--- config.mk ---
export PLATFORM = ihp-sg13g2
export DESIGN_NAME = multicycle_ctrl_flat
export DESIGN_NICKNAME = d
export VERILOG_FILES = /design/src/rtl/multicycle_ctrl_if.sv /design/src/rtl/multicycle_ctrl.sv /design/src/flat_wrapper.sv
export SDC_FILE = /design/constraint.sdc
export NUM_CORES = 1
export LEC_CHECK = 0
export BUFFER_PORTS_ARGS = -buffer_cell sg13g2_buf_2
export CAP_MARGIN = 20
export CELL_PAD_IN_SITES_DETAIL_PLACEMENT = 0
export CELL_PAD_IN_SITES_GLOBAL_PLACEMENT = 1
export CORE_UTILIZATION = 45
export CTS_CLUSTER_SIZE = 4
export DETAILED_ROUTE_END_ITERATION = 10
export GPL_TIMING_DRIVEN = 0
export HOLD_SLACK_MARGIN = 0.03
export PLACE_DENSITY = 0.93
export REMOVE_ABC_BUFFERS = 1
export SYNTH_ARGS = -nofsm -noshare
export SYNTH_HDL_FRONTEND = slang
export SYNTH_SLANG_ARGS = --single-unit
--- constraint.sdc ---
create_clock -name clk -period 3 [get_ports clk]
set_clock_uncertainty 0.15 [all_clocks]
set_input_delay 0.6 -clock clk [delete_from_list [all_inputs] [get_ports clk]]
set_output_delay 0.6 -clock clk [all_outputs]
set_load 0.02 [all_outputs]
--- src/rtl/multicycle_ctrl_if.sv ---
// rtl/multicycle_ctrl_if.sv - immediate-format type and unified memory port handshake for multicycle_ctrl
// master: controller side (drives mem_req, mem_write, adr_src; samples mem_ready)
// slave : memory side (samples mem_req, mem_write, adr_src; drives mem_ready)

package multicycle_ctrl_pkg;
  typedef enum logic [2:0] {
    IMM_I = 3'd0,
    IMM_S = 3'd1,
    IMM_B = 3'd2,
    IMM_J = 3'd3,
    IMM_U = 3'd4
  } immsrc_e;
endpackage

interface multicycle_ctrl_if;
  logic mem_req;    // access request, held until mem_ready
  logic mem_write;  // access is a store
  logic adr_src;    // 0: PC, 1: ALUOut as address
  logic mem_ready;  // memory completes the current access this cycle

  modport master (output mem_req, output mem_write, output adr_src, input mem_ready);
  modport slave  (input mem_req, input mem_write, input adr_src, output mem_ready);
endinterface

--- src/rtl/multicycle_ctrl.sv ---
// rtl/multicycle_ctrl.sv - main control FSM of the multicycle RV32I core
// Ports:
//   clk, rst_n      core clock, asynchronous active-low reset
//   start           leave HALT (RESET_TO_FETCH=0 only)
//   op, funct3      instruction fields from the instruction register
//   zero            ALU zero flag of the current cycle
//   mem             memory handshake (multicycle_ctrl_if.master)
//   ir_write        load instruction register + OldPC
//   pc_write        update PC from Result
//   reg_write       register file write enable
//   imm_src         immediate format for the extractor
//   alu_src_a/b     ALU operand selects
//   alu_op          00 add, 01 sub, 10 decode funct fields
//   result_src      00 ALUOut, 01 mem data, 10 ALUResult
//   illegal         sticky unsupported-opcode flag

module multicycle_ctrl
  import multicycle_ctrl_pkg::*;
#(
  parameter bit RESET_TO_FETCH = 1'b1
) (
  input  logic                 clk,
  input  logic                 rst_n,
  input  logic                 start,
  input  logic [6:0]           op,
  input  logic [2:0]           funct3,
  input  logic                 zero,
  multicycle_ctrl_if.master    mem,
  output logic                 ir_write,
  output logic                 pc_write,
  output logic                 reg_write,
  output immsrc_e              imm_src,
  output logic [1:0]           alu_src_a,
  output logic [1:0]           alu_src_b,
  output logic [1:0]           alu_op,
  output logic [1:0]           result_src,
  output logic                 illegal
);

  typedef enum logic [3:0] {
    S_HALT, S_FETCH, S_DECODE, S_MEMADR, S_MEMREAD, S_MEMWB, S_MEMWRITE,
    S_EXECR, S_EXECI, S_ALUWB, S_JAL, S_BRANCH, S_LUI, S_TRAP
  } state_t;

  localparam logic [6:0] OP_LOAD   = 7'b0000011;
  localparam logic [6:0] OP_STORE  = 7'b0100011;
  localparam logic [6:0] OP_R      = 7'b0110011;
  localparam logic [6:0] OP_I      = 7'b0010011;
  localparam logic [6:0] OP_JAL    = 7'b1101111;
  localparam logic [6:0] OP_BRANCH = 7'b1100011;
  localparam logic [6:0] OP_LUI    = 7'b0110111;

  localparam state_t RESET_STATE = RESET_TO_FETCH ? S_FETCH : S_HALT;

  state_t     state, nxt;
  logic       mem_req_q, mem_write_q, adr_src_q, pc_write_q, reg_write_q;
  logic       n_mem_req, n_mem_write, n_adr_src, n_pc_write, n_reg_write;
  immsrc_e    n_imm_src;
  logic [1:0] n_src_a, n_src_b, n_alu_op, n_result_src;
  logic       fetch_fire, branch_take;

  // A fetch completes only while the request is actually out; right after
  // reset the FETCH state holds mem_req low for one cycle.
  assign fetch_fire  = (state == S_FETCH) && mem_req_q && mem.mem_ready;
  assign branch_take = (state == S_BRANCH) &&
                       (((funct3 == 3'b000) && zero) || ((funct3 == 3'b001) && !zero));

  always_comb begin
    nxt = state;
    case (state)
      S_HALT:     if (start) nxt = S_FETCH;
      S_FETCH:    if (mem_req_q && mem.mem_ready) nxt = S_DECODE;
      S_DECODE: begin
        case (op)
          OP_LOAD, OP_STORE: nxt = S_MEMADR;
          OP_R:              nxt = S_EXECR;
          OP_I:              nxt = S_EXECI;
          OP_JAL:            nxt = S_JAL;
          OP_BRANCH:         nxt = S_BRANCH;
          OP_LUI:            nxt = S_LUI;
          default:           nxt = S_TRAP;
        endcase
      end
      S_MEMADR:   nxt = (op == OP_STORE) ? S_MEMWRITE : S_MEMREAD;
      S_MEMREAD:  if (mem.mem_ready) nxt = S_MEMWB;
      S_MEMWB:    nxt = S_FETCH;
      S_MEMWRITE: if (mem.mem_ready) nxt = S_FETCH;
      S_EXECR:    nxt = S_ALUWB;
      S_EXECI:    nxt = S_ALUWB;
      S_ALUWB:    nxt = S_FETCH;
      S_JAL:      nxt = S_ALUWB;
      S_BRANCH:   nxt = ((funct3 == 3'b000) || (funct3 == 3'b001)) ? S_FETCH : S_TRAP;
      S_LUI:      nxt = S_ALUWB;
      S_TRAP:     nxt = S_TRAP;
      default:    nxt = S_TRAP;
    endcase
  end

  // Moore outputs decoded from the state being entered, so they come out of flops.
  always_comb begin
    n_mem_req    = 1'b0;
    n_mem_write  = 1'b0;
    n_adr_src    = 1'b0;
    n_pc_write   = 1'b0;
    n_reg_write  = 1'b0;
    n_imm_src    = IMM_I;
    n_src_a      = 2'b00;
    n_src_b      = 2'b00;
    n_alu_op     = 2'b00;
    n_result_src = 2'b00;
    case (nxt)
      S_FETCH: begin
        n_mem_req    = 1'b1;
        n_src_b      = 2'b10;
        n_result_src = 2'b10;
      end
      S_DECODE: begin
        n_src_a   = 2'b01;
        n_src_b   = 2'b01;
        n_imm_src = IMM_B;
      end
      S_MEMADR: begin
        n_src_a   = 2'b10;
        n_src_b   = 2'b01;
        n_imm_src = (op == OP_STORE) ? IMM_S : IMM_I;
      end
      S_MEMREAD: begin
        n_mem_req = 1'b1;
        n_adr_src = 1'b1;
      end
      S_MEMWB: begin
        n_result_src = 2'b01;
        n_reg_write  = 1'b1;
      end
      S_MEMWRITE: begin
        n_mem_req   = 1'b1;
        n_mem_write = 1'b1;
        n_adr_src   = 1'b1;
      end
      S_EXECR: begin
        n_src_a  = 2'b10;
        n_alu_op = 2'b10;
      end
      S_EXECI: begin
        n_src_a  = 2'b10;
        n_src_b  = 2'b01;
        n_alu_op = 2'b10;
      end
      S_ALUWB:  n_reg_write = 1'b1;
      S_JAL: begin
        n_src_a    = 2'b01;
        n_src_b    = 2'b10;
        n_pc_write = 1'b1;
        n_imm_src  = IMM_J;
      end
      S_BRANCH: begin
        n_src_a  = 2'b10;
        n_alu_op = 2'b01;
      end
      S_LUI: begin
        n_src_a   = 2'b10;  // datapath forces rs1 to x0
        n_src_b   = 2'b01;
        n_imm_src = IMM_U;
      end
      default: ;
    endcase
  end

  always_ff @(posedge clk or negedge rst_n) begin
    if (!rst_n) begin
      state       <= RESET_STATE;
      mem_req_q   <= 1'b0;
      mem_write_q <= 1'b0;
      adr_src_q   <= 1'b0;
      pc_write_q  <= 1'b0;
      reg_write_q <= 1'b0;
      imm_src     <= IMM_I;
      alu_src_a   <= 2'b00;
      alu_src_b   <= 2'b00;
      alu_op      <= 2'b00;
      result_src  <= 2'b00;
      illegal     <= 1'b0;
    end else begin
      state       <= nxt;
      mem_req_q   <= n_mem_req;
      mem_write_q <= n_mem_write;
      adr_src_q   <= n_adr_src;
      pc_write_q  <= n_pc_write;
      reg_write_q <= n_reg_write;
      imm_src     <= n_imm_src;
      alu_src_a   <= n_src_a;
      alu_src_b   <= n_src_b;
      alu_op      <= n_alu_op;
      result_src  <= n_result_src;
      illegal     <= illegal | (nxt == S_TRAP);
    end
  end

  assign mem.mem_req   = mem_req_q;
  assign mem.mem_write = mem_write_q;
  assign mem.adr_src   = adr_src_q;
  assign ir_write      = fetch_fire;
  assign pc_write      = pc_write_q | fetch_fire | branch_take;
  assign reg_write     = reg_write_q;

endmodule

--- src/flat_wrapper.sv ---
// flat-port wrapper written by rule: the top's interface ports become plain ports
module multicycle_ctrl_flat import multicycle_ctrl_pkg::*;
#(
  parameter bit RESET_TO_FETCH = 1'b1
)
  (clk, rst_n, start, op, funct3, zero, ir_write, pc_write, reg_write, imm_src, alu_src_a, alu_src_b, alu_op, result_src, illegal, mem_mem_req, mem_mem_write, mem_adr_src, mem_mem_ready);
  multicycle_ctrl_if mem_i ();
  input  logic clk;
  input  logic rst_n;
  input  logic start;
  input  logic [6:0] op;
  input  logic [2:0] funct3;
  input  logic zero;
  output logic ir_write;
  output logic pc_write;
  output logic reg_write;
  output immsrc_e imm_src;
  output logic [1:0] alu_src_a;
  output logic [1:0] alu_src_b;
  output logic [1:0] alu_op;
  output logic [1:0] result_src;
  output logic illegal;
  output wire logic [$bits(mem_i.mem_req)-1:0] mem_mem_req;
  output wire logic [$bits(mem_i.mem_write)-1:0] mem_mem_write;
  output wire logic [$bits(mem_i.adr_src)-1:0] mem_adr_src;
  input wire logic [$bits(mem_i.mem_ready)-1:0] mem_mem_ready;
  assign mem_mem_req = mem_i.mem_req;
  assign mem_mem_write = mem_i.mem_write;
  assign mem_adr_src = mem_i.adr_src;
  assign mem_i.mem_ready = mem_mem_ready;
  multicycle_ctrl #(.RESET_TO_FETCH(RESET_TO_FETCH)) u_core (.clk(clk), .rst_n(rst_n), .start(start), .op(op), .funct3(funct3), .zero(zero), .mem(mem_i), .ir_write(ir_write), .pc_write(pc_write), .reg_write(reg_write), .imm_src(imm_src), .alu_src_a(alu_src_a), .alu_src_b(alu_src_b), .alu_op(alu_op), .result_src(result_src), .illegal(illegal));
endmodule
==> metrics.csv, run 1 <==
metric,value,unit
status,"complete, no violations",
minimum clock period,2060,ps
Crit Path Max Fanout,7,
setup bufs post-CTS,0,
unrepaired setup endpoints after global routing,no,
H-tree depth,2,
post-synthesis cell count,133,
CTS buffer count,5,
tapcell count,0,
critical-path cell list,buf_2 -> nand2b_1 -> nor4_2 -> or3_1 -> buf_2,
DRC,0,
GRT Total Usage,5.43,%
root buf cell,buf_2,
Fmax,0.486,GHz
maxcap violations,0,
"top cells by count, synth","dfrbpq_1 (20), o21ai_1 (13), nand2_1 (9), nand2b_1 (8), nand3_1 (7)",
post-DR vias/cell,6.02,
die area,10900,µm²
drt first pass iters,4,
Post-Route WL,4.07,mm
Final Hold Fails,0,
Finished Core Util,55.4,%
post-CTS resize count,0,
post-synth top area cell,dfrbpq_1,
Tightest Pin Transition,299,ps
peak supply drop,1.39,mV
Starting Density,48.8,%
"Hold-fix buffers, CTS",0,
P_leak,132,nW
Worst path max stage delay,260,ps
layout cell share with drive strength beyond 1,28.9,%
arrival time at the worst endpoint,1310,ps
"slowest stage cell, crit path",nor4_2,
Final ANT Viol Nets,0,
WP data required,2250,ps
antenna violations before repair,0,
final-report max-slew violation count,0,
vias,1041,
post-synthesis sequential area ratio,45.2,%
Worst Hold Class,register to register,
First DRT Iteration DRCs,66,
diode count,0,
Rows,17,
die height,104,µm
top-area cell type share of the netlist area,45.2,%
Crit path top cell by count,buf_2,
dpl hpwl,3.36,mm
Main synth FF type,dfrbpq_1,
"Clk Latency, worst-skew pair",190,ps
DIE WIDTH,104,µm
setup TNS,0,ps
Final Instance Count excl. Fillers,173,
Yosys reg bits,20,
DP Cell Count,168,
largest cells by area after synthesis,"dfrbpq_1 (45%), o21ai_1 (5.4%), buf_8 (4.4%)",
Crit. End Element,output pin,
Startpoint Class,input port,
Mapped Area,2170,µm²
Area Overhead vs Synth,13.5,%
pin count of the biggest net entering global routing,9,
CTS tree,built,
first-pass GRT wire length,6.63,mm
I/O pin count,33,
Yosys cell types,34,
placer congestion estimate,0.508,
IO Port Bufs,32,
DR WL/cell,23.5,µm
register clock-pin slew on the reported worst setup and hold paths,50,ps
synth warn,1,
Post-Route Hold Slack,142,ps
"Setup violations, final",0,
CORE AREA,4440,µm²
GRT overflow,0,
critical setup path kind,input port to output pin,
crit share post-route,68.6,%
worst path bufs/invs,2,
max-fanout violation count,0,
CTS Sinks,20,
most common cell in the netlist,dfrbpq_1,
Final #Nets,190,
clk buf depth,2,
Post-Syn Area per Cell,16.3,µm²
critical path's top delay family,simple AND/OR/NAND/NOR gates,
Slew headroom,88.1,%
vias in the first global route,1121,
Pwr Density,370,nW/µm²
[tightest hold or removal path, cell delays in order, from the launching register on]
cell and delay, ps:
dfrbpq_1 180, inv_1 30, o21ai_1 40
[cells in the final DEF, fill, tap and decap left out, drive strengths merged, types with 3 or more instances in the layout]
cell	instances
a21o	4
a21oi	6
a22oi	3
and2	5
buf	45
dfrbpq	20
inv	8
nand2	10
nand2b	8
nand3	7
nand3b	5
nor2	8
nor2b	3
nor3	5
nor4	5
o21ai	13
or2	6
or3	3
[state kept, by name (all words and copies together), names as in the netlist]
name and count:
u_core.mem.adr_src 1, u_core.imm_src 2, u_core.alu_op 2, u_core.reg_write 1, u_core.mem.mem_write 1, u_core.alu_src_a 2, u_core.alu_src_b 2, u_core.state 4
u_core.pc_write_q 1, u_core.illegal 1, u_core.mem.mem_req 1, u_core.result_src 2
[cells by family after synthesis]
family	synth area share, %
xor+xnor	0.670
buf+inv	7.04
simple gates	33.1
mux	0.838
flops	45.2
compound gates	13.1
[per-stage QoR]
| step | total power, mW | setup WS (ps) | area, µm² |
|---|---|---|---|
| final | 0.910 | 941 | 2460 |
| after global routing | 0.962 | 847 | 2460 |
| after CTS | 0.910 | 934 | 2460 |
| after detailed placement | 0.828 | 936 | 2410 |
| after global placement | 0.805 | 957 | 2360 |
| after floorplan | 0.709 | 1090 | 2060 |
[area by class of cell]
class | instances | area [µm²]
multi-input cells | 100 | 1030
clock buffers | 5 | 45.4
flip-flops and latches | 20 | 980
inverters | 8 | 50.8
fillers | 264 | 1980
repair buffers | 40 | 348
[where the power goes]
part           total, mW  switching (mW)  internal [mW]
sequential         0.467          0.0156          0.451
combinational      0.357           0.219          0.138
clock             0.0860          0.0528         0.0332
total              0.910           0.288          0.622
[metal layers]
metal / vias to the layer above / wire (µm) / global-route usage, % / part of all wire, %
Metal1: 564 / - / - / -
Metal2: 464 / 2300 / 14.4 / 56
Metal3: 13 / 1720 / 8.11 / 42
Metal4: 0 / 55 / 0 / 1.4
Metal5: - / 0 / 0 / 0
[final timing paths]
kind	cells past startpoint	slack (ps)	end	from
max	5	940	pc_write	mem_mem_ready
min	2	140	u_core.illegal	u_core.illegal
max reg2reg	8	1290	u_core.imm_src[0]	u_core.state[0]
min reg2reg	2	140	u_core.illegal	u_core.illegal
max in group asynchronous	2	2000	u_core.alu_src_b[0]	rst_n
min in group asynchronous	2	580	u_core.mem.adr_src	rst_n
Power figures use the tool's default switching activity.
==> run 2, diff against run 1 <==
CORE_UTILIZATION = 42   (was 45)
PLACE_DENSITY = 0.88   (was 0.93)
clock period = 1.9 ns   (was 3 ns; I/O delays follow)
==> metrics.csv, run 2 (synthesis gave the netlist of run 1 again) <==
metric,value,unit
die height,107,µm
Worst path depth,8,
final-report max-slew violation count,0,
unrepaired setup endpoints after global routing,no,
switching part of the total,30.3,%
First DRT Iteration DRCs,67,
post-DR vias/cell,5.95,
die area,11400,µm²
status,"complete, no violations",
I/O pin count,33,
Fmax,0.597,GHz
CTS Sinks,20,
drt first pass iters,4,
Logic pwr share,38.4,%
Top reg by flops,u_core.state,
placer congestion estimate,0.510,
Rows,18,
minimum clock period,1670,ps
CTS tree,built,
crit share post-route,88.1,%
tapcell count,0,
root buf cell,buf_4,
Crit Path Max Fanout,8,
Seq pwr share,49.8,%
first-pass GRT wire length,6.80,mm
Pwr Density,593,nW/µm²
R2R Setup Slk,230,ps
CP Capture Point,u_core.imm_src[0],
vias,1041,
Final ANT Viol Nets,0,
most frequent cells in the layout,"buf_2 (33), dfrbpq_1 (20), o21ai_1 (13)",
Area Overhead vs Synth,15.5,%
register clock-pin slew on the reported worst setup and hold paths,40,ps
Worst R2R End,u_core.imm_src[0],
Startpoint Class,register,
hold path depth,2,
Tightest Pin Transition,287,ps
post-route cell area,2500,µm²
dpl hpwl,3.29,mm
R2R Path Start,u_core.state[0],
layout cell share with drive strength beyond 1,29.1,%
Metal4 routed WL,21,µm
critical path's top delay family,simple AND/OR/NAND/NOR gates,
Total Power,1.48,mW
WP data required,1790,ps
critical setup path kind,register to register,
setup TNS,0,ps
Worst path max stage delay,220,ps
critical-path cell list,buf_1 -> buf_1 -> nand2_2 -> nor4_2 -> and2_2 -> a221oi_1 -> a21o_1 -> a221oi_1,
DRC,0,
DR WL/cell,23.2,µm
peak supply drop,3.39,mV
DIE WIDTH,107,µm
vias in the first global route,1069,
Starting Density,44.5,%
wl on Metal2,2.37,mm
Worst Hold Class,register to register,
Net Sw Power,0.450,mW
Final #Nets,192,
Largest register FFs,4,
Final Hold Fails,0,
pin count of the biggest net entering global routing,9,
Clock power frac,11.9,%
CTS buffer count,5,
antenna violations before repair,0,
CORE AREA,4870,µm²
worst path bufs/invs,2,
max-fanout violation count,0,
Pint,1.03,mW
"Hold-fix buffers, CTS",0,
"Clk Latency, worst-skew pair",180,ps
worst setup path startpoint,u_core.state[0],
GRT Total Usage,5.44,%
Metal3 WL,1.67,mm
"slowest stage cell, crit path",nor4_2,
maxcap violations,0,
worst reg2reg path depth,8,
P_leak,158,nW
clk buf depth,2,
"commonest non-fill, non-tap cell in the layout",buf_2,
placed cell areas,2410,µm²
HP Start,u_core.illegal,
diode count,0,
Slew headroom,88.6,%
arrival time at the worst endpoint,1560,ps
H-tree depth,2,
Post-Route WL,4.06,mm
Crit. End Element,register,
"Setup violations, final",0,
IO Port Bufs,32,
GRT overflow,0,
[run 2: changes by cell type in the layout (fill, tap and decap cells not counted), sizes merged]
cell / previous run / this run
buf: 45 / 47
[run 2: worst min-delay path by stage]
stage | end | slack (ps)
after floorplan | u_core.illegal | 170
after CTS | u_core.illegal | 140
final | u_core.illegal | 140
after global placement | u_core.illegal | 130
after global routing | u_core.illegal | 150
after detailed placement | u_core.illegal | 130
[run 2: timing repair]
| action | 4_1_cts | 5_1_grt |
|---|---|---|
| setup buffers | 0 | 2 |
| endpoints found under the setup margin | 0 | 1 |
| gates resized for setup | 0 | 0 |
| hold endpoints to repair | 0 | 0 |
[run 2: area by class of cell]
type | count | area [µm²]
inverters | 8 | 50.8
clock buffers | 5 | 72.6
multi-input cells | 100 | 1030
flip-flops and latches | 20 | 980
fillers | 295 | 2360
repair buffers | 42 | 365
[run 2: metal layers]
| metal | share of wire, % | track usage, % |
|---|---|---|
| Metal3 | 41 | 7.53 |
| Metal5 | 0 | 0 |
| Metal2 | 58 | 15.2 |
| Metal4 | 0.52 | 0 |
[run 2: power by group through the flow]
stage / combinational [mW] / sequential, mW / clock [mW]
after floorplan: 0.304 / 0.816 / 0
after global placement: 0.492 / 0.783 / 0
after detailed placement: 0.558 / 0.745 / 0
after CTS: 0.562 / 0.739 / 0.183
after global routing: 0.639 / 0.744 / 0.199
final: 0.569 / 0.738 / 0.176
[run 2: metrics by stage]
step,hold slack [ps],std cells,util [%],worst slack (ps)
3_5_place_dp,127,168,49.6,91.2
5_1_grt,153,175,51.4,81.5
2_1_floorplan,168,128,-,362
4_1_cts,142,173,51.1,67.6
6_report,143,175,51.4,226
3_3_place_gp,125,160,48.4,132
[run 2: worst reg2reg max path, delay by kind of cell (launching register included)]
| kind | cells | stage delay (ps) |
|---|---|---|
| compound gates | 3 | 350 |
| flops | 1 | 170 |
| buf+inv | 2 | 330 |
| simple gates | 3 | 530 |
==> run 3, diff against run 2 <==
MAX_ROUTING_LAYER = Metal4   (was not set)
SKIP_LAST_GASP = 1   (was not set)
==> metrics.csv, run 3 (synthesis gave the netlist of run 1 again) <==
metric,value,unit
Largest register FFs,4,
First DRT Iteration DRCs,62,
minimum clock period,1680,ps
CTS tree,built,
"Setup violations, final",0,
maxcap violations,0,
Metal3 WL,1.67,mm
Final Instance Count excl. Fillers,175,
CORE AREA,4870,µm²
status,"complete, no violations",
Rows,18,
post-CTS resize count,0,
crit share post-route,88.5,%
Post-Route WL,4.05,mm
Top reg by flops,u_core.state,
CTS buffer count,5,
unrepaired setup endpoints after global routing,no,
placer congestion estimate,0.633,
setup bufs post-CTS,0,
max-fanout violation count,0,
Slew headroom,88.9,%
IO Port Bufs,32,
Tightest Pin Transition,279,ps
die height,107,µm
die area,11400,µm²
setup TNS,0,ps
post-DR vias/cell,5.95,
P_leak,158,nW
pin count of the biggest net entering global routing,9,
CTS Sinks,20,
first-pass GRT wire length,6.79,mm
peak supply drop,3.40,mV
hold path depth,2,
antenna violations before repair,0,
Area Overhead vs Synth,15.5,%
layout cell share with drive strength beyond 1,29.1,%
wl on Metal2,2.36,mm
H-tree depth,2,
drt first pass iters,4,
GRT Total Usage,7.55,%
diode count,0,
Post-Route Hold Slack,142,ps
tapcell count,0,
Final ANT Viol Nets,0,
Crit Path Max Fanout,8,
"Clk Latency, worst-skew pair",180,ps
WP data required,1790,ps
Final WS setup,218,ps
Metal4 routed WL,23,µm
Fmax,0.595,GHz
Starting Density,44.5,%
critical setup path kind,register to register,
DIE WIDTH,107,µm
Pwr Density,593,nW/µm²
Startpoint Class,register,
clk buf depth,2,
pre-CTS setup slack,91.2,ps
most frequent cells in the layout,"buf_2 (33), dfrbpq_1 (20), o21ai_1 (13)",
"Hold-fix buffers, CTS",0,
dpl hpwl,3.29,mm
final-report max-slew violation count,0,
GRT overflow,0,
Crit. End Element,register,
DR WL/cell,23.2,µm
Final #Nets,192,
vias,1041,
I/O pin count,33,
root buf cell,buf_4,
"commonest non-fill, non-tap cell in the layout",buf_2,
flip-flop and latch area,980,µm²
Filler cells,295,
area of the multi-input gates,1030,µm²
worst reg2reg path depth,8,
arrival time at the worst endpoint,1570,ps
register clock-pin slew on the reported worst setup and hold paths,40,ps
Worst Hold Class,register to register,
DP Cell Count,168,
Final Hold Fails,0,
DRC,0,
vias in the first global route,1075,
run 3: cell counts in the layout (fill, tap and decap cells not counted):
Identical to the previous run, type by type.
run 3: area by class of cell:
type,count,area share (%)
multi-input cells,100,41.3
flip-flops and latches,20,39.2
repair buffers,42,14.6
clock buffers,5,2.90
inverters,8,2.03
run 3: worst paths after layout:
kind	slack, ps	to	startpoint
worst max-delay path	220	u_core.imm_src[0]	u_core.state[0]
worst min-delay path	140	u_core.illegal	u_core.illegal
worst max register to register	220	u_core.imm_src[0]	u_core.state[0]
worst min register to register	140	u_core.illegal	u_core.illegal
max in group asynchronous	1100	u_core.alu_op[1]	rst_n
min in group asynchronous	370	u_core.mem.adr_src	rst_n
run 3: metal layers:
layer | vias up | GRT usage [%] | part of all wire [%]
Metal3 | 8 | 7.53 | 41
Metal1 | 570 | - | -
Metal5 | - | - | 0
Metal2 | 463 | 15.1 | 58
Metal4 | 0 | 0 | 0.57
run 3: critical path, cell delays in order, from the launching register on:
cell and delay, ps:
dfrbpq_1 170, buf_1 140, buf_1 200, nand2_2 130, nor4_2 220, and2_2 180
a221oi_1 80, a21o_1 150, a221oi_1 120
run 3: where the power goes:
part / internal [mW] / switching, mW / total (mW)
logic: 0.222 / 0.347 / 0.569
clock network: 0.0964 / 0.0801 / 0.177
registers: 0.715 / 0.0228 / 0.738
run 3: through the flow:
step                      util (%)  area [µm²]  power (mW)
after floorplan                  -        2060        1.12
after global placement        48.4        2360        1.28
after detailed placement      49.6        2410        1.30
after CTS                     51.1        2490        1.48
after global routing          51.4        2500        1.58
final                         51.4        2500        1.48
